Note: the PDK is modified. The flow below ran on ASAP7 with modified .lib files, in which the cells' delays, pin capacitances and power were randomly rescaled. The results are therefore not those of the original ASAP7. The other PDK files (.lef, .gds, wire RC) are unchanged.

--- src/rtl/rv_spm_pkg.sv ---
// Shared definitions for the RISC-SPM fetch path: opcode values, the fetch
// sequencer state encoding and opcode classification helpers.
package rv_spm_pkg;

    localparam logic [3:0] OP_NOP  = 4'b0000;
    localparam logic [3:0] OP_ADD  = 4'b0001;
    localparam logic [3:0] OP_SUB  = 4'b0010;
    localparam logic [3:0] OP_AND  = 4'b0011;
    localparam logic [3:0] OP_NOT  = 4'b0100;
    localparam logic [3:0] OP_RD   = 4'b0101;
    localparam logic [3:0] OP_WR   = 4'b0110;
    localparam logic [3:0] OP_BR   = 4'b0111;
    localparam logic [3:0] OP_BRZ  = 4'b1000;
    localparam logic [3:0] OP_HALT = 4'b1111;

    typedef enum logic [2:0] {
        S_IDLE   = 3'd0,
        S_FETCH1 = 3'd1,
        S_FETCH2 = 3'd2,
        S_HOLD   = 3'd3,
        S_HALT   = 3'd4
    } fetch_state_t;

    // Instructions that carry an operand byte after the opcode byte.
    function automatic logic is_two_byte(input logic [3:0] opcode);
        logic two;
        case (opcode)
            OP_RD, OP_WR, OP_BR, OP_BRZ: two = 1'b1;
            default:                     two = 1'b0;
        endcase
        return two;
    endfunction

    function automatic logic is_halt(input logic [3:0] opcode);
        return (opcode == OP_HALT);
    endfunction

endpackage

--- src/rtl/fetch_timeout_ctr.sv ---
// Memory wait watchdog for the fetch sequencer. Down-counter reloaded while
// no wait is in progress; expired flags the TIMEOUT_CYCLES-th consecutive
// wait cycle so the sequencer can abandon the fetch on that edge.
module fetch_timeout_ctr #(
    parameter int TIMEOUT_CYCLES = 16
) (
    input  logic clk,
    input  logic clr,
    input  logic wait_cyc,
    output logic expired
);

    localparam int CNT_W = (TIMEOUT_CYCLES > 1) ? $clog2(TIMEOUT_CYCLES) : 1;
    localparam logic [CNT_W-1:0] LOAD = CNT_W'(TIMEOUT_CYCLES - 1);

    logic [CNT_W-1:0] cnt_q;
    logic [CNT_W-1:0] cnt_d;

    // Count down through a wait run, reload whenever the wait ends.
    always_comb begin
        cnt_d = LOAD;
        if (wait_cyc && (cnt_q != '0)) begin
            cnt_d = cnt_q - 1'b1;
        end
    end

    // Counter register.
    always_ff @(posedge clk or negedge clr) begin
        if (!clr) begin
            cnt_q <= LOAD;
        end else begin
            cnt_q <= cnt_d;
        end
    end

    assign expired = wait_cyc && (cnt_q == '0);

endmodule

--- src/rtl/fetch_sequencer.sv ---
// Instruction fetch controller for the RISC-SPM core. Reads opcode and
// optional operand bytes at pc_count, steps the PC, and holds the
// instruction for the decoder until ir_ack. A branch accepted with ir_ack
// loads the PC from branch_target.
// Build option: define FETCH_TIMEOUT_EN to add the memory wait watchdog
// (fetch_fault + halt after TIMEOUT_CYCLES consecutive not-ready cycles).
//
// state    | meaning
// S_IDLE   | leaving reset, start fetching next cycle
// S_FETCH1 | reading opcode byte at pc_count
// S_FETCH2 | reading operand byte at pc_count
// S_HOLD   | instruction presented to decoder (ir_valid)
// S_HALT   | HALT fetched or memory timeout; only clr exits
module fetch_sequencer
    import rv_spm_pkg::*;
#(
    parameter int DATAWIDTH      = 8,
    parameter int TIMEOUT_CYCLES = 16
) (
    input  logic                 clk,
    input  logic                 clr,
    input  logic [DATAWIDTH-1:0] pc_count,
    output logic                 ld_pc,
    output logic                 inc_pc,
    output logic [DATAWIDTH-1:0] pc_data,
    output logic                 mem_rd,
    output logic [DATAWIDTH-1:0] mem_addr,
    input  logic                 mem_ready,
    input  logic [DATAWIDTH-1:0] mem_data,
    output logic [DATAWIDTH-1:0] ir_opcode,
    output logic [DATAWIDTH-1:0] ir_operand,
    output logic                 ir_valid,
    input  logic                 ir_ack,
    input  logic                 branch_req,
    input  logic [DATAWIDTH-1:0] branch_target,
    output logic                 halted,
    output logic                 fetch_fault
);

    fetch_state_t         state_q, state_d;
    logic [DATAWIDTH-1:0] ir_opcode_q, ir_opcode_d;
    logic [DATAWIDTH-1:0] ir_operand_q, ir_operand_d;
    logic                 ir_valid_q, ir_valid_d;
    logic                 halted_q, halted_d;
    logic                 fetch_fault_q, fetch_fault_d;

    logic [3:0] mem_op;
    logic       wait_cyc;
    logic       timeout_hit;

    assign mem_op   = mem_data[DATAWIDTH-1 -: 4];
    assign mem_addr = pc_count;
    assign wait_cyc = mem_rd && !mem_ready;

`ifdef FETCH_TIMEOUT_EN
    fetch_timeout_ctr #(
        .TIMEOUT_CYCLES(TIMEOUT_CYCLES)
    ) u_timeout (
        .clk      (clk),
        .clr      (clr),
        .wait_cyc (wait_cyc),
        .expired  (timeout_hit)
    );
`else
    assign timeout_hit = 1'b0 & (TIMEOUT_CYCLES != 0);
`endif

    // Next-state, IR capture and PC/memory control decode.
    always_comb begin
        state_d       = state_q;
        ir_opcode_d   = ir_opcode_q;
        ir_operand_d  = ir_operand_q;
        fetch_fault_d = fetch_fault_q;
        ld_pc         = 1'b0;
        inc_pc        = 1'b0;
        mem_rd        = 1'b0;
        pc_data       = '0;

        case (state_q)
            S_IDLE: begin
                state_d = S_FETCH1;
            end
            S_FETCH1: begin
                mem_rd = 1'b1;
                if (mem_ready) begin
                    ir_opcode_d = mem_data;
                    inc_pc      = 1'b1;
                    if (is_halt(mem_op)) begin
                        state_d = S_HALT;
                    end else if (is_two_byte(mem_op)) begin
                        state_d = S_FETCH2;
                    end else begin
                        ir_operand_d = '0;
                        state_d      = S_HOLD;
                    end
                end else if (timeout_hit) begin
                    fetch_fault_d = 1'b1;
                    state_d       = S_HALT;
                end
            end
            S_FETCH2: begin
                mem_rd = 1'b1;
                if (mem_ready) begin
                    ir_operand_d = mem_data;
                    inc_pc       = 1'b1;
                    state_d      = S_HOLD;
                end else if (timeout_hit) begin
                    fetch_fault_d = 1'b1;
                    state_d       = S_HALT;
                end
            end
            S_HOLD: begin
                if (ir_ack) begin
                    if (branch_req) begin
                        ld_pc   = 1'b1;
                        pc_data = branch_target;
                    end
                    state_d = S_FETCH1;
                end
            end
            S_HALT: begin
                state_d = S_HALT;
            end
            default: begin
                state_d = S_IDLE;
            end
        endcase

        ir_valid_d = (state_d == S_HOLD);
        halted_d   = (state_d == S_HALT);
    end

    // FSM state and registered outputs.
    always_ff @(posedge clk or negedge clr) begin
        if (!clr) begin
            state_q       <= S_IDLE;
            ir_opcode_q   <= '0;
            ir_operand_q  <= '0;
            ir_valid_q    <= 1'b0;
            halted_q      <= 1'b0;
            fetch_fault_q <= 1'b0;
        end else begin
            state_q       <= state_d;
            ir_opcode_q   <= ir_opcode_d;
            ir_operand_q  <= ir_operand_d;
            ir_valid_q    <= ir_valid_d;
            halted_q      <= halted_d;
            fetch_fault_q <= fetch_fault_d;
        end
    end

    assign ir_opcode   = ir_opcode_q;
    assign ir_operand  = ir_operand_q;
    assign ir_valid    = ir_valid_q;
    assign halted      = halted_q;
    assign fetch_fault = fetch_fault_q;

endmodule

--- config.mk ---
export PLATFORM = asap7
export DESIGN_NAME = fetch_sequencer
export DESIGN_NICKNAME = d
export VERILOG_FILES = /design/src/rtl/rv_spm_pkg.sv /design/src/rtl/fetch_timeout_ctr.sv /design/src/rtl/fetch_sequencer.sv
export SDC_FILE = /design/constraint.sdc
export NUM_CORES = 1
export LEC_CHECK = 0
export ABC_AREA = 0
export BUFFER_PORTS_ARGS = -buffer_cell BUFx3_ASAP7_75t_R
export CORE_AREA = 1 1 8 8.2
export CORNER = TC
export CTS_CLUSTER_SIZE = 12
export DETAILED_ROUTE_END_ITERATION = 10
export DIE_AREA = 0 0 9 9.2
export PLACE_DENSITY = 0.7
export SLEW_MARGIN = 10
export SYNTH_ARGS = -nofsm -noshare
export SYNTH_HDL_FRONTEND = slang
export SYNTH_SLANG_ARGS = --single-unit
export TC_NLDM_LIB_FILES = /design/modified/asap7sc7p5t_AO_RVT_TT_nldm_211120.lib /design/modified/asap7sc7p5t_INVBUF_RVT_TT_nldm_220122.lib /design/modified/asap7sc7p5t_OA_RVT_TT_nldm_211120.lib /design/modified/asap7sc7p5t_SIMPLE_RVT_TT_nldm_211120.lib /design/modified/asap7sc7p5t_SEQ_RVT_TT_nldm_220123.lib
--- constraint.sdc ---
# times in ps, capacitances in fF
create_clock -name clk -period 335 [get_ports clk]
set_clock_uncertainty 5 [all_clocks]
set_input_delay 50.25 -clock clk [delete_from_list [all_inputs] [get_ports clk]]
set_output_delay 50.25 -clock clk [all_outputs]
set_load 2 [all_outputs]
--- asap7_excerpts/config.mk ---
# Excerpt of asap7/config.mk
# A value set with ?= is a default, which the design's own settings replace.
export DONT_USE_CELLS          = *x1p*_ASAP7* *xp*_ASAP7*
export DONT_USE_CELLS          += SDF* ICG*
export MIN_ROUTING_LAYER       ?= M2
export MIN_CLK_ROUTING_LAYER   ?= M4
export MAX_ROUTING_LAYER       ?= M7
--- asap7_excerpts/tech.lef ---
# Excerpt of asap7/lef/asap7_tech_1x_201209.lef
LAYER M1
  TYPE ROUTING ;
  DIRECTION VERTICAL ;
  PITCH 0.036 ;
  WIDTH 0.018 ;
END M1
LAYER M2
  TYPE ROUTING ;
  DIRECTION HORIZONTAL ;
  WIDTH 0.018 ;
  PITCH 0.045 0.036 ;
END M2
LAYER M3
  TYPE ROUTING ;
  DIRECTION VERTICAL ;
  PITCH 0.036 ;
  WIDTH 0.018 ;
END M3
LAYER M4
  TYPE ROUTING ;
  DIRECTION HORIZONTAL ;
  PITCH 0.048 ;
  WIDTH 0.024 ;
END M4
LAYER M5
  TYPE ROUTING ;
  DIRECTION VERTICAL ;
  PITCH 0.048 ;
  WIDTH 0.024 ;
END M5
LAYER M6
  TYPE ROUTING ;
  DIRECTION HORIZONTAL ;
  PITCH 0.064 ;
  WIDTH 0.032 ;
END M6
LAYER M7
  TYPE ROUTING ;
  DIRECTION VERTICAL ;
  PITCH 0.064 ;
  WIDTH 0.032 ;
  TYPE ROUTING ;
  DIRECTION VERTICAL ;
END M7
# Excerpt of asap7/lef/asap7sc7p5t_28_R_1x_220121a.lef
SITE asap7sc7p5t
  CLASS CORE ;
  SIZE 0.054 BY 0.270 ;
END asap7sc7p5t
--- asap7_excerpts/setRC.tcl ---
# Excerpt of asap7/setRC.tcl
# kohm/um and fF/um, for estimates until the routed wires are extracted.
set_layer_rc -layer M2 -resistance 4.62311E-02 -capacitance 1.84542E-01
set_layer_rc -layer M3 -resistance 3.63251E-02 -capacitance 1.53955E-01
set_layer_rc -layer M4 -resistance 2.03083E-02 -capacitance 1.89434E-01
set_layer_rc -layer M5 -resistance 1.93005E-02 -capacitance 1.71593E-01
set_layer_rc -layer M6 -resistance 1.18619E-02 -capacitance 1.76146E-01
set_layer_rc -layer M7 -resistance 1.25311E-02 -capacitance 1.47030E-01
set_wire_rc -signal -resistance 3.23151E-02 -capacitance 1.73323E-01
set_wire_rc -clock -resistance 5.13971E-02 -capacitance 1.44549E-01
--- asap7_excerpts/modified/cells.lib ---
/* Modified .lib (not the original ASAP7 values) */
/* An excerpt, not the whole library; the values are the modified ones that the flow read. It holds,
   for a selection of cell families, the type with the most total area after synthesis (run 1). Some
   cells of the worst setup path after layout (run 1) are included. Delay tables are given for some
   arcs of that path, cut to the rows and columns near its slews and loads. The other tables are
   samples, cut to their first index points. All files have the units and conditions of the first.
   Other cells, attributes and tables are omitted. */
/* /design/modified/asap7sc7p5t_AO_RVT_TT_nldm_211120.lib (modified) */
library (asap7sc7p5t_AO_RVT_TT_nldm_211120) {
  delay_model : table_lookup;
  capacitive_load_unit (1,ff);
  leakage_power_unit : "1pW";
  time_unit : "1ps";
  voltage_unit : "1V";
  nom_voltage : 0.7;
  lu_table_template (delay_template_7x7_x1) {
    variable_1 : input_net_transition;
    variable_2 : total_output_net_capacitance;
  }
  cell (AO21x1_ASAP7_75t_R) {
    area : 0.08748;
    leakage_power () {
      value : 69.1598;
    }
    pin (Y) {
      direction : output;
      function : "(A1 * A2) + (B)";
      max_capacitance : 46.08;
      timing () {
        related_pin : "A1";
        timing_sense : positive_unate;
        timing_type : combinational;
        cell_rise (delay_template_7x7_x1) {
          index_1 ("5, 10, 20");
          index_2 ("0.72, 1.44");
          values ( \
            "14.6408, 17.5144", \
            "15.6136, 18.4858", \
            "17.4006, 20.2759" \
          );
        }
      }
    }
    pin (A1) {
      direction : input;
      capacitance : 0.67835;
      rise_capacitance : 0.67835;
      fall_capacitance : 0.667924;
    }
    pin (A2) {
      direction : input;
      capacitance : 0.695424;
      rise_capacitance : 0.695424;
      fall_capacitance : 0.694924;
    }
    pin (B) {
      direction : input;
      capacitance : 0.696299;
      rise_capacitance : 0.688702;
      fall_capacitance : 0.696299;
    }
  }
}
/* /design/modified/asap7sc7p5t_INVBUF_RVT_TT_nldm_220122.lib (modified) */
library (asap7sc7p5t_INVBUF_RVT_TT_nldm_211120) {
  lu_table_template (delay_template_7x7_x1) {
    variable_1 : input_net_transition;
    variable_2 : total_output_net_capacitance;
  }
  cell (BUFx2_ASAP7_75t_R) {
    area : 0.0729;
    leakage_power () {
      value : 80.4913;
    }
    pin (Y) {
      direction : output;
      function : "A";
      max_capacitance : 92.16;
    }
    pin (A) {
      direction : input;
      capacitance : 0.646478;
      rise_capacitance : 0.646478;
      fall_capacitance : 0.646418;
    }
  }
  cell (BUFx3_ASAP7_75t_R) {
    area : 0.08748;
    pin (Y) {
      direction : output;
      function : "A";
      max_capacitance : 92.16;
      timing () {
        related_pin : "A";
        timing_sense : positive_unate;
        timing_type : combinational;
        cell_rise (delay_template_7x7_x1) {
          index_1 ("10, 20, 40");
          index_2 ("1.44, 2.88");
          values ( \
            "15.9104, 18.1379", \
            "18.9713, 21.1767", \
            "23.8332, 26.1042" \
          );
        }
      }
    }
    pin (A) {
      direction : input;
      capacitance : 0.761804;
      rise_capacitance : 0.761804;
      fall_capacitance : 0.761775;
    }
  }
  cell (INVx1_ASAP7_75t_R) {
    area : 0.04374;
    leakage_power () {
      value : 43.9966;
    }
    pin (Y) {
      direction : output;
      function : "!A";
      max_capacitance : 46.08;
    }
    pin (A) {
      direction : input;
      capacitance : 0.595131;
      rise_capacitance : 0.595131;
      fall_capacitance : 0.594861;
    }
  }
  cell (INVx3_ASAP7_75t_R) {
    area : 0.0729;
    pin (Y) {
      direction : output;
      function : "!A";
      max_capacitance : 92.16;
      timing () {
        related_pin : "A";
        timing_sense : negative_unate;
        timing_type : combinational;
        cell_rise (delay_template_7x7_x1) {
          index_1 ("40, 80");
          index_2 ("5.76, 11.52, 23.04");
          values ( \
            "20.884, 29.0711, 42.8682", \
            "28.3589, 39.7319, 56.3938" \
          );
        }
      }
    }
    pin (A) {
      direction : input;
      capacitance : 1.69619;
      rise_capacitance : 1.69511;
      fall_capacitance : 1.69619;
    }
  }
}
/* /design/modified/asap7sc7p5t_OA_RVT_TT_nldm_211120.lib (modified) */
library (asap7sc7p5t_OA_RVT_TT_nldm_211120) {
  lu_table_template (delay_template_7x7_x1) {
    variable_1 : input_net_transition;
    variable_2 : total_output_net_capacitance;
  }
  power_lut_template (power_template_7x7_x1) {
    variable_1 : input_transition_time;
    variable_2 : total_output_net_capacitance;
  }
  cell (OA31x2_ASAP7_75t_R) {
    area : 0.2187;
    leakage_power () {
      value : 114.673;
    }
    pin (Y) {
      direction : output;
      function : "(A1 * B1) + (A2 * B1) + (A3 * B1)";
      max_capacitance : 92.16;
      timing () {
        related_pin : "A1";
        timing_sense : positive_unate;
        timing_type : combinational;
        cell_rise (delay_template_7x7_x1) {
          index_1 ("5, 10, 20");
          index_2 ("1.44, 2.88, 5.76");
          values ( \
            "29.9316, 34.2671, 41.5509", \
            "31.4747, 35.802, 43.1006", \
            "34.7881, 39.1203, 46.4178" \
          );
        }
      }
      internal_power () {
        related_pin : "B1";
        when : "(!A1 * !A2 * A3)";
        rise_power (power_template_7x7_x1) {
          index_1 ("5, 10, 20");
          index_2 ("1.44, 2.88");
          values ( \
            "0.103156, 0.107007", \
            "0.10171, 0.105664", \
            "0.0990804, 0.102346" \
          );
        }
      }
    }
    pin (A1) {
      direction : input;
      capacitance : 0.846486;
      rise_capacitance : 0.83094;
      fall_capacitance : 0.846486;
    }
    pin (A2) {
      direction : input;
      capacitance : 0.850864;
      rise_capacitance : 0.836876;
      fall_capacitance : 0.850864;
    }
    pin (A3) {
      direction : input;
      capacitance : 1.02109;
      rise_capacitance : 1.02109;
      fall_capacitance : 1.01968;
    }
    pin (B1) {
      direction : input;
      capacitance : 0.481728;
      rise_capacitance : 0.481728;
      fall_capacitance : 0.474287;
    }
  }
}
/* /design/modified/asap7sc7p5t_SIMPLE_RVT_TT_nldm_211120.lib (modified) */
library (asap7sc7p5t_SIMPLE_RVT_TT_nldm_211120) {
  lu_table_template (delay_template_7x7_x1) {
    variable_1 : input_net_transition;
    variable_2 : total_output_net_capacitance;
  }
  power_lut_template (power_template_7x7_x1) {
    variable_1 : input_transition_time;
    variable_2 : total_output_net_capacitance;
  }
  cell (AND2x2_ASAP7_75t_R) {
    area : 0.08748;
    leakage_power () {
      value : 91.3695;
    }
    pin (Y) {
      direction : output;
      function : "(A * B)";
      max_capacitance : 92.16;
      timing () {
        related_pin : "B";
        timing_sense : positive_unate;
        timing_type : combinational;
        cell_rise (delay_template_7x7_x1) {
          index_1 ("40, 80");
          index_2 ("1.44, 2.88");
          values ( \
            "30.9367, 34.823", \
            "38.0808, 42.0094" \
          );
        }
      }
    }
    pin (A) {
      direction : input;
      capacitance : 0.710489;
      rise_capacitance : 0.710489;
      fall_capacitance : 0.691051;
    }
    pin (B) {
      direction : input;
      capacitance : 0.773693;
      rise_capacitance : 0.773257;
      fall_capacitance : 0.773693;
    }
  }
  cell (AND5x2_ASAP7_75t_R) {
    area : 0.2916;
    pin (Y) {
      direction : output;
      function : "(A * B * C * D * E)";
      max_capacitance : 368.64;
      timing () {
        related_pin : "A";
        timing_sense : positive_unate;
        timing_type : combinational;
        cell_rise (delay_template_7x7_x1) {
          index_1 ("40, 80");
          index_2 ("5.76, 11.52, 23.04");
          values ( \
            "52.6225, 66.5316, 91.7498", \
            "60.23, 74.5356, 99.9418" \
          );
        }
      }
    }
    pin (A) {
      direction : input;
      capacitance : 1.4662;
      rise_capacitance : 1.45759;
      fall_capacitance : 1.4662;
    }
    pin (B) {
      direction : input;
      capacitance : 1.39499;
      rise_capacitance : 1.39499;
      fall_capacitance : 1.3448;
    }
    pin (C) {
      direction : input;
      capacitance : 1.43739;
      rise_capacitance : 1.43739;
      fall_capacitance : 1.38624;
    }
    pin (D) {
      direction : input;
      capacitance : 1.393;
      rise_capacitance : 1.393;
      fall_capacitance : 1.33282;
    }
    pin (E) {
      direction : input;
      capacitance : 1.37435;
      rise_capacitance : 1.37435;
      fall_capacitance : 1.31653;
    }
  }
  cell (MAJx2_ASAP7_75t_R) {
    area : 0.13122;
    leakage_power () {
      value : 108.153;
    }
    pin (Y) {
      direction : output;
      function : "(A * B) + (A * C) + (B * C)";
      max_capacitance : 92.16;
      timing () {
        related_pin : "A";
        timing_sense : positive_unate;
        timing_type : combinational;
        cell_rise (delay_template_7x7_x1) {
          index_1 ("5, 10");
          index_2 ("1.44, 2.88, 5.76");
          values ( \
            "33.582, 39.541, 49.659", \
            "35.868, 41.8152, 51.9326" \
          );
        }
      }
    }
    pin (A) {
      direction : input;
      capacitance : 0.788856;
      rise_capacitance : 0.788375;
      fall_capacitance : 0.788856;
    }
    pin (B) {
      direction : input;
      capacitance : 1.48858;
      rise_capacitance : 1.47678;
      fall_capacitance : 1.48858;
    }
    pin (C) {
      direction : input;
      capacitance : 1.26589;
      rise_capacitance : 1.26589;
      fall_capacitance : 1.26479;
    }
  }
  cell (NAND2x1_ASAP7_75t_R) {
    area : 0.08748;
    leakage_power () {
      value : 62.9525;
    }
    pin (Y) {
      direction : output;
      function : "(!A) + (!B)";
      max_capacitance : 46.08;
      timing () {
        related_pin : "A";
        timing_sense : negative_unate;
        timing_type : combinational;
        cell_rise (delay_template_7x7_x1) {
          index_1 ("5, 10, 20");
          index_2 ("0.72, 1.44");
          values ( \
            "10.2733, 13.2079", \
            "11.9716, 15.0025", \
            "15.5932, 18.567" \
          );
        }
      }
    }
    pin (A) {
      direction : input;
      capacitance : 1.00008;
      rise_capacitance : 1.00008;
      fall_capacitance : 0.963511;
    }
    pin (B) {
      direction : input;
      capacitance : 1.00023;
      rise_capacitance : 0.998731;
      fall_capacitance : 1.00023;
    }
  }
  cell (NOR2x1_ASAP7_75t_R) {
    area : 0.08748;
    leakage_power () {
      value : 58.2646;
    }
    pin (Y) {
      direction : output;
      function : "(!A * !B)";
      max_capacitance : 46.08;
      timing () {
        related_pin : "A";
        timing_sense : negative_unate;
        timing_type : combinational;
        cell_rise (delay_template_7x7_x1) {
          index_1 ("5, 10");
          index_2 ("0.72, 1.44, 2.88");
          values ( \
            "14.8139, 19.2921, 28.1142", \
            "17.2138, 21.7274, 30.5953" \
          );
        }
      }
    }
    pin (A) {
      direction : input;
      capacitance : 1.28174;
      rise_capacitance : 1.23359;
      fall_capacitance : 1.28174;
    }
    pin (B) {
      direction : input;
      capacitance : 1.30199;
      rise_capacitance : 1.30199;
      fall_capacitance : 1.29883;
    }
  }
  cell (OR4x1_ASAP7_75t_R) {
    area : 0.10206;
    leakage_power () {
      value : 63.0671;
    }
    pin (Y) {
      direction : output;
      function : "(A) + (B) + (C) + (D)";
      max_capacitance : 46.08;
      timing () {
        related_pin : "A";
        timing_sense : positive_unate;
        timing_type : combinational;
        cell_rise (delay_template_7x7_x1) {
          index_1 ("5, 10");
          index_2 ("0.72, 1.44");
          values ( \
            "16.3308, 20.0403", \
            "18.3816, 22.0735" \
          );
        }
      }
      internal_power () {
        related_pin : "D";
        rise_power (power_template_7x7_x1) {
          index_1 ("5, 10, 20");
          index_2 ("0.72, 1.44");
          values ( \
            "0.0923474, 0.0961469", \
            "0.0893956, 0.0930136", \
            "0.0855838, 0.0882138" \
          );
        }
      }
    }
    pin (A) {
      direction : input;
      capacitance : 0.864454;
      rise_capacitance : 0.864454;
      fall_capacitance : 0.859122;
    }
    pin (B) {
      direction : input;
      capacitance : 0.80019;
      rise_capacitance : 0.784557;
      fall_capacitance : 0.80019;
    }
    pin (C) {
      direction : input;
      capacitance : 0.794277;
      rise_capacitance : 0.778692;
      fall_capacitance : 0.794277;
    }
    pin (D) {
      direction : input;
      capacitance : 0.822486;
      rise_capacitance : 0.804448;
      fall_capacitance : 0.822486;
    }
  }
  cell (TIEHIx1_ASAP7_75t_R) {
    area : 0.04374;
    leakage_power () {
      value : 0.464721;
    }
    pin (H) {
      direction : output;
      function : "1";
    }
  }
  cell (XOR2x2_ASAP7_75t_R) {
    area : 0.16038;
    leakage_power () {
      value : 177.078;
    }
    pin (Y) {
      direction : output;
      function : "(A * !B) + (!A * B)";
      max_capacitance : 92.16;
      timing () {
        related_pin : "A";
        timing_sense : positive_unate;
        timing_type : combinational;
        when : "!B";
        cell_rise (delay_template_7x7_x1) {
          index_1 ("5, 10");
          index_2 ("1.44, 2.88");
          values ( \
            "32.4762, 37.9841", \
            "34.1769, 39.681" \
          );
        }
      }
    }
    pin (A) {
      direction : input;
      capacitance : 1.29838;
      rise_capacitance : 1.1832;
      fall_capacitance : 1.29838;
    }
    pin (B) {
      direction : input;
      capacitance : 1.37056;
      rise_capacitance : 1.37056;
      fall_capacitance : 1.35972;
    }
  }
}
/* /design/modified/asap7sc7p5t_SEQ_RVT_TT_nldm_220123.lib (modified) */
library (asap7sc7p5t_SEQ_RVT_TT_nldm_220123) {
  lu_table_template (delay_template_7x7) {
    variable_1 : input_net_transition;
    variable_2 : total_output_net_capacitance;
  }
  power_lut_template (passive_power_template_7x1) {
    variable_1 : input_transition_time;
  }
  cell (DFFASRHQNx1_ASAP7_75t_R) {
    area : 0.37908;
    leakage_power () {
      value : 124.079;
    }
    pin (QN) {
      direction : output;
      function : "IQN";
      max_capacitance : 46.08;
      timing () {
        related_pin : "CLK";
        timing_sense : non_unate;
        timing_type : rising_edge;
        cell_fall (delay_template_7x7) {
          index_1 ("20, 40");
          index_2 ("0.72, 1.44, 2.88");
          values ( \
            "65.4191, 72.0673, 82.4291", \
            "71.8692, 78.5254, 88.8902" \
          );
        }
      }
    }
    pin (CLK) {
      direction : input;
      capacitance : 0.449012;
      rise_capacitance : 0.449012;
      fall_capacitance : 0.447263;
      internal_power () {
        when : "(!D * !RESETN * !SETN * !QN)";
        rise_power (passive_power_template_7x1) {
          index_1 ("5, 10");
          values ( \
            "0.19225, 0.190158" \
          );
        }
      }
    }
    pin (D) {
      direction : input;
      capacitance : 0.544829;
      rise_capacitance : 0.544829;
      fall_capacitance : 0.541992;
    }
    pin (RESETN) {
      direction : input;
      capacitance : 0.717596;
      rise_capacitance : 0.717596;
      fall_capacitance : 0.715204;
    }
    pin (SETN) {
      direction : input;
      capacitance : 1.04707;
      rise_capacitance : 1.04492;
      fall_capacitance : 1.04707;
    }
    ff (IQN,IQNN) {
      clear : "!SETN";
      clocked_on : "CLK";
      next_state : "!D";
      preset : "!RESETN";
    }
  }
}
Results with the modified .lib:
; ---- The excerpt's cells in the synthesized netlist (run 1)
[synth_cells_by_type]
columns = lib_cell, count, total_area_um2
row1 = DFFASRHQNx1, 20, 7.582
row2 = OA31x2, 8, 1.750
row3 = OR4x1, 17, 1.735
row4 = INVx1, 28, 1.225
row5 = BUFx2, 14, 1.021
row6 = AND2x2, 11, 0.962
row7 = AO21x1, 9, 0.787
row8 = NOR2x1, 8, 0.700
row9 = AND5x2, 1, 0.292
row10 = BUFx3, 2, 0.175
row11 = NAND2x1, 2, 0.175
row12 = XOR2x2, 1, 0.160
row13 = MAJx2, 1, 0.131
row14 = TIEHIx1, 1, 0.044
row15 = other types (11), 25, 2.668
row16 = all cells, 148, 19.406

; ---- Cell delays on the worst setup path of the routed design (run 1)
; With extracted wires. A load is pins plus wire; the timer also models wire resistance, so a delay can differ from the table's value at that load.
[layout_launch]
path_kind = register to output
launch_clk_at_ps = 44.1
[layout_arcs]
columns = lib_cell, arc, edge_in_out, input_wire_delay_ps, input_transition_ps, fanout, load_cap_fF, arc_delay_ps, t_out_ps
row1 = DFFASRHQNx1, CLK to QN, rise to fall, 0.0, 32.5, 2, 2.51, 83.8, 127.9
row2 = INVx3, A to Y, fall to rise, 0.1, 40.9, 13, 12.25, 29.7, 157.7
row3 = AND5x2, A to Y, rise to rise, 1.1, 40.3, 9, 8.15, 57.9, 216.7
row4 = AND2x2, B to Y, rise to rise, 1.0, 50.9, 1, 0.87, 31.3, 249.0
row5 = BUFx3, A to Y, rise to rise, 0.1, 11.1, 1, 2.34, 17.5, 266.6
[layout_capture]
arrival_ps = 266.9
required_ps = 279.8
path_slack_ps = 12.9

Results with the modified .lib:
==> results.ini, run 1 <==
[pwr]
comb_power_share_pct = 56.4
leakage_power_figure_nw = 11.77
power.density_mw_per_mm2 = 12130
clock_power_share_pct = 9.7
swShare_pct = 50.09
power.switching_uw = 154.9
cell_internal_pwr_uw = 154.4
power.ir.vdd_worst_mv = 2.047
seq_power_share_pct = 33.9

[cells_and_area]
layout.core_utilization_pct = 52.15
final-seq-area_um2 = 7.582
multi_input_comb_area_um2 = 8.763
mostFrequentLayoutCells = BUFx3, INVx1, DFFASRHQNx1, TIEHIx1, OR4x1
stdcell_area_um2 = 25.50
layout_commonest_cell = BUFx3
fillCellCount = 287
syn_to_final_growth_pct = 31.40
drive_above_1_share_pct = 44.29
num_antenna_cells = 0
layout_nets = 240

[critical_path]
ff2ff_path_depth = 6
critPathCaptureType = output port
endpoint = pc_data[4]
cpPeakStageDelay_ps = 84
r2r_start = state_q[1]
worst-path-max-fanout = 13
cpLargestDelayFamily = simple AND/OR/NAND/NOR gates
cp.required_ps = 280
regToRegEndpoint = ir_opcode[4]
worst-r2r-setup-slack_ps = 40
crit_path_start_kind = flop
crit_path_start = state_q[0]
ordered_cell_list_for_the_critical_path = INVx3 > AND5x2 > AND2x2 > BUFx3
cp_num_buf_inv = 2
critical_path_depth = 4
cp.arrival_ps = 267
path_class = reg2out
crit_path_top_delay_cell = DFFASRHQNx1

[status]
outcome = complete, no violations

[sta]
timing.slew.headroom_pct = 74.49
hold_violations = 0
period_share_pct = 96.15
fin_ws_ps = 12.89
final_max_slew_viol_count = 0
maximum_clock_frequency_ghz = 3.104
grt_setup_unrepaired = no
setup_tns_ps = 0
worstMarginPinSlew_ps = 81.62
fin_crit_ps = 322.1
setup_violations = 0

[grt]
wire_length_of_the_first_global_routing_pass_um = 662
grt_pass1_vias = 1480
grt_start_max_net_pins = 21
overflow_left_after_global_routing = 0
grt.total_usage_pct = 6.306

[synth]
syn_avg_cell_area_um2 = 0.1311
yosysSeqAreaShare_pct = 39.07
synth_seq_cells = 20
synthesis.yosys.warnings = 1
syn-cell-area_um2 = 19.41
synth_cell_type_count = 25
syn-instance-count = 148

[clock_network]
numCtsBuffers = 3
buffer_levels_on_the_longest_clock_path = 2
h_tree_level_count = 1
clk_transition_reported_paths_ps = 35
insertion_delay_ps = 44
cts_root_buffer = BUFx2
cts_tree = done
cts.sink_count = 20

[min_path]
min-delay-path-class = in2async

[floorplanning]
fp_rows = 26
design.portCount = 67
initial_cell_density_of_the_core_pct = 39.68
die_area_um2 = 82.80
floorplan.core_area_um2 = 48.90
die_h_um = 9.200
die_w_um = 9

[job]
cap_violations = 0

[drt]
m2Wirelength_um = 134
ant_nets = 0
drcViolationCount = 0
m4RoutedLength_um = 43
post_drt_via_cell_ratio = 5.691
m3_wirelength_um = 202
first_iter_violations = 32
route.detailed.wl_per_inst_um = 1.561
route.vias.total = 1491
pre_antenna_drt_iters = 2
routed.top_layer = M5
routed_wirelength_um = 409

[place]
placement_stage_cell_area_um2 = 24.84
post-place-ws_ps = 44.49
hpwl_um = 321.1
numPortBuffers = 49
place.gp.congestion = 0.5011

-- how the worst min path moves through the flow --
stage	from	end	slack (ps)	cells past startpoint
2_1_floorplan	clr	halted	21	0
3_3_place_gp	clr	ir_opcode[3]	46	1
3_5_place_dp	clr	ir_opcode[3]	46	1
4_1_cts	clr	ir_opcode[3]	4	2
5_1_grt	clr	ir_opcode[3]	2	2
6_report	clr	ir_opcode[3]	3	2
-- state kept, by name, summed over array words and instances, names as in the netlist --
register    cells
ir_valid        1
ir_operand      8
halted          1
state_q         2
ir_opcode       8
-- layout make-up --
cell class,instances,area share [%]
Inverter,30,5.375
Clock inverter,1,0.2859
Sequential cell,20,29.73
Timing Repair Buffer,58,19.84
Clock buffer,3,0.8576
Tap cell,52,5.946
Multi-Input combinational cell,77,34.36
Tie cell,21,3.602
-- power by group through the flow --
stage,combinational (mW),clock (mW),sequential [mW]
floorplan,0.125,0,0.104
global placement,0.172,0,0.106
detailed placement,0.174,0,0.107
CTS,0.176,0.0305,0.105
global route,0.184,0.0325,0.108
finish,0.175,0.0299,0.105
-- logic make-up (layout without fill, tap and decap cells) --
group | after synthesis | after routing | synth area share, %
xor gates and xnor gates | 1 | 1 | 0.8264
adders and majority gates | 1 | 1 | 0.6762
buffers and inverters | 49 | 92 | 15.33
and+or+nand+nor | 46 | 46 | 23.44
DFF | 20 | 20 | 39.07
other | 2 | 21 | 0.4508
AOI/OAI and AO/OA | 29 | 29 | 20.21
-- through the flow --
stage / cells / hold slack [ps] / power (mW)
2_1_floorplan: 167 / 21.12 / 0.2286
3_3_place_gp: 254 / 45.56 / 0.2786
3_5_place_dp: 254 / 46.12 / 0.2806
4_1_cts: 262 / 4.118 / 0.3118
5_1_grt: 262 / 2.320 / 0.3245
6_report: 262 / 3.203 / 0.3093
-- Yosys cell counts (all sizes together) --
master	n	area, µm²
AND2	11	0.9623
AND4	4	0.4228
AND5	1	0.2916
AO21	9	0.7873
AO32	1	0.1312
BUF	19	1.633
DFFASRHQN	20	7.582
INV	30	1.341
MAJ	1	0.1312
NAND2	2	0.1750
NOR2	8	0.6998
OA21	2	0.2041
OA211	1	0.1166
OA31	8	1.750
OAI21	8	0.9331
OR2	1	0.08748
OR3	2	0.1750
OR4	17	1.735
TIEHI	1	0.04374
TIELO	1	0.04374
XOR2	1	0.1604
-- metal layers --
layer / vias up / GRT usage (%)
M1: 583 / -
M6: 0 / 0
M7: - / 0
M2: 753 / 13.07
M4: 55 / 2.296
M3: 100 / 12.50
M5: 0 / 2.998
-- worst register-to-register path, stage by stage, from the launching register on --
cell         delay (ps)
DFFASRHQNx1          80
BUFx3                37
AND4x2               48
BUFx3                29
BUFx3                43
NOR2x1               31
AO21x1               23
-- timing repair --
| item | 4_1_cts | 5_1_grt |
|---|---|---|
| resized for setup | 0 | 2 |
| setup buffers | 3 | 0 |
| endpoints found under the setup margin | 9 | 9 |
| hold buffers | 1 | 0 |
| endpoints found under the hold margin | 20 | 0 |
| pin swaps | 1 | 1 |
Power figures use the tool's default switching activity.
==> inputs of run 2 (changes only) <==
--- a/config.mk
+++ b/config.mk
@@ -6,13 +6,12 @@
 export NUM_CORES = 1
 export LEC_CHECK = 0
 export ABC_AREA = 0
-export BUFFER_PORTS_ARGS = -buffer_cell BUFx3_ASAP7_75t_R
 export CORE_AREA = 1 1 8 8.2
 export CORNER = TC
 export CTS_CLUSTER_SIZE = 12
 export DETAILED_ROUTE_END_ITERATION = 10
 export DIE_AREA = 0 0 9 9.2
-export PLACE_DENSITY = 0.7
+export DONT_BUFFER_PORTS = 1
 export SLEW_MARGIN = 10
 export SYNTH_ARGS = -nofsm -noshare
 export SYNTH_HDL_FRONTEND = slang
Results with the modified .lib:
==> run 2 against run 1 <==
Effect of this change:
- design area shrank 15%
- maximum frequency grew 1.0%
- die area is the same
- worst setup slack gained 3.3 ps
- sequential power is essentially flat
- worst hold slack gained 5.0 ps
- non-clock buffer count shrank 42
- critical path depth shrank 2
- final cell count shrank 16%
- combinational power shrank 22%
- critical path type unchanged
==> results.ini, run 2 (synthesis gave the netlist of run 1 again) <==
[clock_network]
insertion_delay_ps = 45  ; was 44 ps
cts_root_buffer = BUFx2  ; unchanged
h_tree_level_count = 1  ; unchanged
clk_transition_reported_paths_ps = 33  ; was 35 ps
cts_hold_repair.buffers = 10  ; was 1
buffer_levels_on_the_longest_clock_path = 2  ; unchanged
cts.sink_count = 20  ; unchanged
numCtsBuffers = 3  ; unchanged
postCtsSetupBuffers = 0  ; was 3
cts_tree = done  ; unchanged
post_cts.resized_instances = 0  ; unchanged

[floorplanning]
die_area_um2 = 82.80  ; unchanged
floorplan.core_area_um2 = 48.90  ; unchanged
fp_rows = 26  ; unchanged
design.portCount = 67  ; unchanged
initial_cell_density_of_the_core_pct = 39.68  ; unchanged
die_h_um = 9.200  ; unchanged
die_w_um = 9  ; unchanged

[sta]
hold_violations = 0  ; unchanged
fin_crit_ps = 318.8  ; was 322.1 ps
setup_tns_ps = 0  ; unchanged
period_share_pct = 95.18  ; was 96.15%
grt_setup_unrepaired = no  ; unchanged
timing.slew.headroom_pct = 67.47  ; was 74.49%
setup_violations = 0  ; unchanged
maximum_clock_frequency_ghz = 3.136  ; was 3.104 GHz
final_max_slew_viol_count = 0  ; unchanged
worstMarginPinSlew_ps = 104.1  ; was 81.62 ps

[grt]
grt_start_max_net_pins = 25  ; was 21
wire_length_of_the_first_global_routing_pass_um = 692  ; was 662 µm
grt_pass1_vias = 1359  ; was 1480
grt.total_usage_pct = 6.589  ; was 6.306%
grt_util_m3_pct = 12.50  ; unchanged
globalRoutem4Util_pct = 2.602  ; was 2.296%
global_route.peak_usage_layer = M2  ; unchanged
overflow_left_after_global_routing = 0  ; unchanged
m2_usage_pct = 13.64  ; was 13.07%

[cells_and_area]
mostFrequentLayoutCells = INVx1, DFFASRHQNx1, TIEHIx1  ; was BUFx3, INVx1, DFFASRHQNx1, TIEHIx1, OR4x1
num_antenna_cells = 0  ; unchanged
drive_above_1_share_pct = 29.76  ; was 44.29%
layout_commonest_cell = INVx1  ; was BUFx3
syn_to_final_growth_pct = 12.17  ; was 31.40%
fillCellCount = 260  ; was 287
layout_nets = 198  ; was 240

[critical_path]
worst-path-max-fanout = 9  ; was 13
path_class = reg2out  ; unchanged
crit_path_start_kind = flop  ; unchanged
critPathCaptureType = output port  ; unchanged
cp.arrival_ps = 264  ; was 267 ps
cp.required_ps = 280  ; about the same

[place]
hpwl_um = 326.4  ; was 321.1 µm
numPortBuffers = 0  ; was 49
place.gp.congestion = 0.5147  ; was 0.5011

[drt]
route.vias.total = 1381  ; was 1491
post_drt_via_cell_ratio = 6.277  ; was 5.691
pre_antenna_drt_iters = 2  ; unchanged
drcViolationCount = 0  ; unchanged
m2Wirelength_um = 143  ; was 134 µm
route.detailed.wl_per_inst_um = 1.977  ; was 1.561 µm
m3_wirelength_um = 202  ; unchanged
m4RoutedLength_um = 51  ; was 43 µm
first_iter_violations = 74  ; was 32
routed_wirelength_um = 435  ; was 409 µm
ant_nets = 0  ; unchanged

[status]
outcome = complete, no violations  ; unchanged

[pwr]
leakage_power_figure_nw = 8.211  ; was 11.77 nW
total_power_of_the_final_layout_uw = 275.1  ; was 309.3 µW
power.ir.vdd_worst_mv = 1.959  ; was 2.047 mV
power.density_mw_per_mm2 = 12640  ; was 12130 mW/mm²

[min_path]
min-delay-path-class = in2reg  ; was in2async

[job]
cap_violations = 0  ; unchanged

==> run 2: cell types whose count changed in the layout (fill, tap and decap cells not counted), sizes merged <==
cell | before | now
BUF | 61 | 20
INV | 31 | 30
==> run 2: report_power, final <==
group / internal (mW) / total (mW) / switching (mW)
Combinational: 0.0438 / 0.136 / 0.0918
Sequential: 0.0770 / 0.105 / 0.0276
Clock: 0.0119 / 0.0348 / 0.0229
==> run 2: cell type report <==
class | instances | area (µm²) | share of cell area [%]
clock buffer | 4 | 0.3937 | 1.808
inverter | 30 | 1.341 | 6.162
tie | 21 | 0.9185 | 4.220
timing repair buffer | 16 | 1.254 | 5.760
tap | 52 | 1.516 | 6.966
sequential | 20 | 7.582 | 34.83
multi-input combinational | 77 | 8.763 | 40.25
==> run 2: final timing paths <==
| check | startpoint | to | slack [ps] | depth (start not counted) |
|---|---|---|---|---|
| worst min-delay path | ir_ack | state_q[1] | 8 | 2 |
| worst max register to register | state_q[0] | ir_operand[0] | 37 | 5 |
| max in group asynchronous | clr | ir_operand[4] | 287 | 2 |
| worst min register to register | state_q[1] | state_q[1] | 86 | 2 |
| min in group asynchronous | clr | ir_valid | 12 | 2 |
| worst max-delay path | halted | pc_data[6] | 16 | 2 |
==> run 2: routing by layer <==
metal  part of all wire [%]  vias up
M1                        -      499
M2                       33      705
M3                       46      128
M4                       12       49
M5                      8.7        0
M6                        0        0
M7                        0        -
==> run 2: stage by stage <==
step	setup slack (ps)	hold slack (ps)	area [µm²]	utilization [%]	std cells
after floorplan	51.30	21.12	20.24	-	167
after global placement	53.32	21.57	20.65	42.22	206
after detailed placement	48.29	21.53	20.65	42.22	206
after CTS	16.55	7.931	21.77	44.51	220
after global routing	7.912	6.003	21.77	44.51	220
final	16.16	8.181	21.77	44.51	220
==> run 2: worst max-delay path, stage by stage, from the launching register on <==
cell         delay, ps
DFFASRHQNx1        111
AND5x2              71
AND2x2              35
==> inputs of run 3 (changes only) <==
--- a/config.mk
+++ b/config.mk
@@ -6,12 +6,14 @@
 export NUM_CORES = 1
 export LEC_CHECK = 0
 export ABC_AREA = 0
-export CORE_AREA = 1 1 8 8.2
+export CAP_MARGIN = 5
+export CORE_AREA = 1 1 7.1 7.3
 export CORNER = TC
 export CTS_CLUSTER_SIZE = 12
 export DETAILED_ROUTE_END_ITERATION = 10
-export DIE_AREA = 0 0 9 9.2
+export DIE_AREA = 0 0 8.1 8.3
 export DONT_BUFFER_PORTS = 1
+export PLACE_DENSITY = 0.76
 export SLEW_MARGIN = 10
 export SYNTH_ARGS = -nofsm -noshare
 export SYNTH_HDL_FRONTEND = slang
Results with the modified .lib:
==> run 3 against run 2 <==
Effect of this change:
- worst hold slack gained 2.3 ps
- via count fell by 2.8%
- register-to-register slack improved by 4 ps
- global-route usage is 0.58 points higher
==> results.ini, run 3 (synthesis gave the netlist of run 1 again) <==
[floorplanning]
design.portCount = 67  ; unchanged
die_h_um = 8.300  ; was 9.200 µm
floorplan.core_area_um2 = 37.56  ; was 48.90 µm²
initial_cell_density_of_the_core_pct = 51.67  ; was 39.68%
die_area_um2 = 67.23  ; was 82.80 µm²
fp_rows = 23  ; was 26
die_w_um = 8.100  ; was 9 µm

[cells_and_area]
layout.core_utilization_pct = 57.73  ; was 44.51%
layout_commonest_cell = INVx1  ; unchanged
num_antenna_cells = 0  ; unchanged
layout_nets = 199  ; was 198
fillCellCount = 193  ; was 260
syn_to_final_growth_pct = 11.72  ; was 12.17%
mostFrequentLayoutCells = INVx1, DFFASRHQNx1, TIEHIx1  ; unchanged
drive_above_1_share_pct = 30.18  ; was 29.76%

[clock_network]
numCtsBuffers = 3  ; unchanged
cts_hold_repair.buffers = 10  ; unchanged
clk_transition_reported_paths_ps = 32  ; was 33 ps
postCtsSetupBuffers = 0  ; unchanged
post_cts.resized_instances = 0  ; unchanged
buffer_levels_on_the_longest_clock_path = 2  ; unchanged
cts_root_buffer = BUFx2  ; unchanged
insertion_delay_ps = 44  ; was 45 ps
cts_tree = done  ; unchanged
cts.sink_count = 20  ; unchanged
h_tree_level_count = 1  ; unchanged

[grt]
wire_length_of_the_first_global_routing_pass_um = 605  ; was 692 µm
grt.total_usage_pct = 7.166  ; was 6.589%
overflow_left_after_global_routing = 0  ; unchanged
grt_start_max_net_pins = 21  ; was 25
grt_pass1_vias = 1299  ; was 1359

[drt]
first_iter_violations = 55  ; was 74
post_drt_via_cell_ratio = 6.242  ; was 6.277
route.vias.total = 1342  ; was 1381
routed_wirelength_um = 382  ; was 435 µm
route.detailed.wl_per_inst_um = 1.777  ; was 1.977 µm
ant_nets = 0  ; unchanged
m4RoutedLength_um = 45  ; was 51 µm
drcViolationCount = 0  ; unchanged
m2Wirelength_um = 122  ; was 143 µm
pre_antenna_drt_iters = 2  ; unchanged
m3_wirelength_um = 176  ; was 202 µm

[sta]
setup_tns_ps = 0  ; unchanged
final_max_slew_viol_count = 0  ; unchanged
period_share_pct = 97.97  ; was 95.18%
hold_violations = 0  ; unchanged
timing.slew.headroom_pct = 68.99  ; was 67.47%
worstMarginPinSlew_ps = 99.23  ; was 104.1 ps
grt_setup_unrepaired = no  ; unchanged
fin_crit_ps = 328.2  ; was 318.8 ps
maximum_clock_frequency_ghz = 3.047  ; was 3.136 GHz
setup_violations = 0  ; unchanged
hold_ws_ps = 10.49  ; was 8.181 ps

[min_path]
min-delay-path-class = in2reg  ; unchanged

[job]
cap_violations = 0  ; unchanged

[critical_path]
cp.required_ps = 280  ; about the same
path_class = reg2out  ; unchanged
worst-path-max-fanout = 11  ; was 9
cpPeakStageDelay_ps = 112  ; was 111 ps
crit_path_start_kind = flop  ; unchanged
cp.arrival_ps = 273  ; was 264 ps
ordered_cell_list_for_the_critical_path = AND4x2 > OR2x2  ; was AND5x2 > AND2x2
critPathCaptureType = output port  ; unchanged
crit_path_top_delay_cell = DFFASRHQNx1  ; unchanged

[pwr]
power.density_mw_per_mm2 = 12640  ; about the same
leakage_power_figure_nw = 8.310  ; was 8.211 nW
power.ir.vdd_worst_mv = 3.383  ; was 1.959 mV
power.switching_uw = 140.7  ; was 142.3 µW
cell_internal_pwr_uw = 133.3  ; was 132.8 µW
comb_power_share_pct = 49.5  ; was 49.3%
seq_power_share_pct = 38.2  ; was 38.0%
clock_power_share_pct = 12.3  ; was 12.7%
swShare_pct = 51.36  ; was 51.72%

[place]
place.gp.congestion = 0.4914  ; was 0.5147
hpwl_um = 303.7  ; was 326.4 µm
numPortBuffers = 0  ; unchanged

[status]
outcome = complete, no violations  ; unchanged

## run 3: worst max-delay path, delay by kind of cell, from the launching register on
family	cells	cell delay [ps]
AND/OR/NAND/NOR	2	116
flip-flops	1	112
## run 3: area by class of cell
| class | instances | area, µm² | share of cell area (%) |
|---|---|---|---|
| repair buffers | 17 | 1.341 | 6.187 |
| multi-input cells | 77 | 8.763 | 40.42 |
| clock buffers | 4 | 0.3937 | 1.816 |
| inverters | 30 | 1.341 | 6.187 |
| well taps | 46 | 1.341 | 6.187 |
| tie cells | 21 | 0.9185 | 4.237 |
| flip-flops and latches | 20 | 7.582 | 34.97 |
## run 3: power groups by stage
stage	Clock [mW]	Combinational, mW	Sequential [mW]
final	0.0337	0.136	0.105
after global routing	0.0356	0.143	0.107
after global placement	0	0.132	0.106
after CTS	0.0338	0.137	0.105
after detailed placement	0	0.133	0.107
after floorplan	0	0.125	0.104
## run 3: worst paths after layout
path,end,slack [ps],cells past startpoint,from
max,inc_pc,7,2,halted
min,ir_opcode[2],10,2,mem_data[2]
max reg2reg,ir_opcode[3],42,4,halted
min reg2reg,ir_operand[7],87,2,ir_operand[7]
max in group asynchronous,ir_operand[3],286,2,clr
min in group asynchronous,state_q[0],13,2,clr
## run 3: routing by layer
layer	GRT usage, %	vias to the layer above
M7	0	-
M6	0.1919	0
M5	4.599	4
M4	2.927	43
M3	13.64	110
M2	14.29	684
M1	-	501
## run 3: per-stage QoR
step	worst slack, ps	cell area, µm²	power [mW]	std cells
global placement	53.86	20.56	0.2376	201
CTS	6.199	21.68	0.2756	215
floorplan	51.30	20.24	0.2286	167
finish	6.790	21.68	0.2740	215
detailed placement	47.20	20.56	0.2399	201
global route	0.06836	21.68	0.2857	215
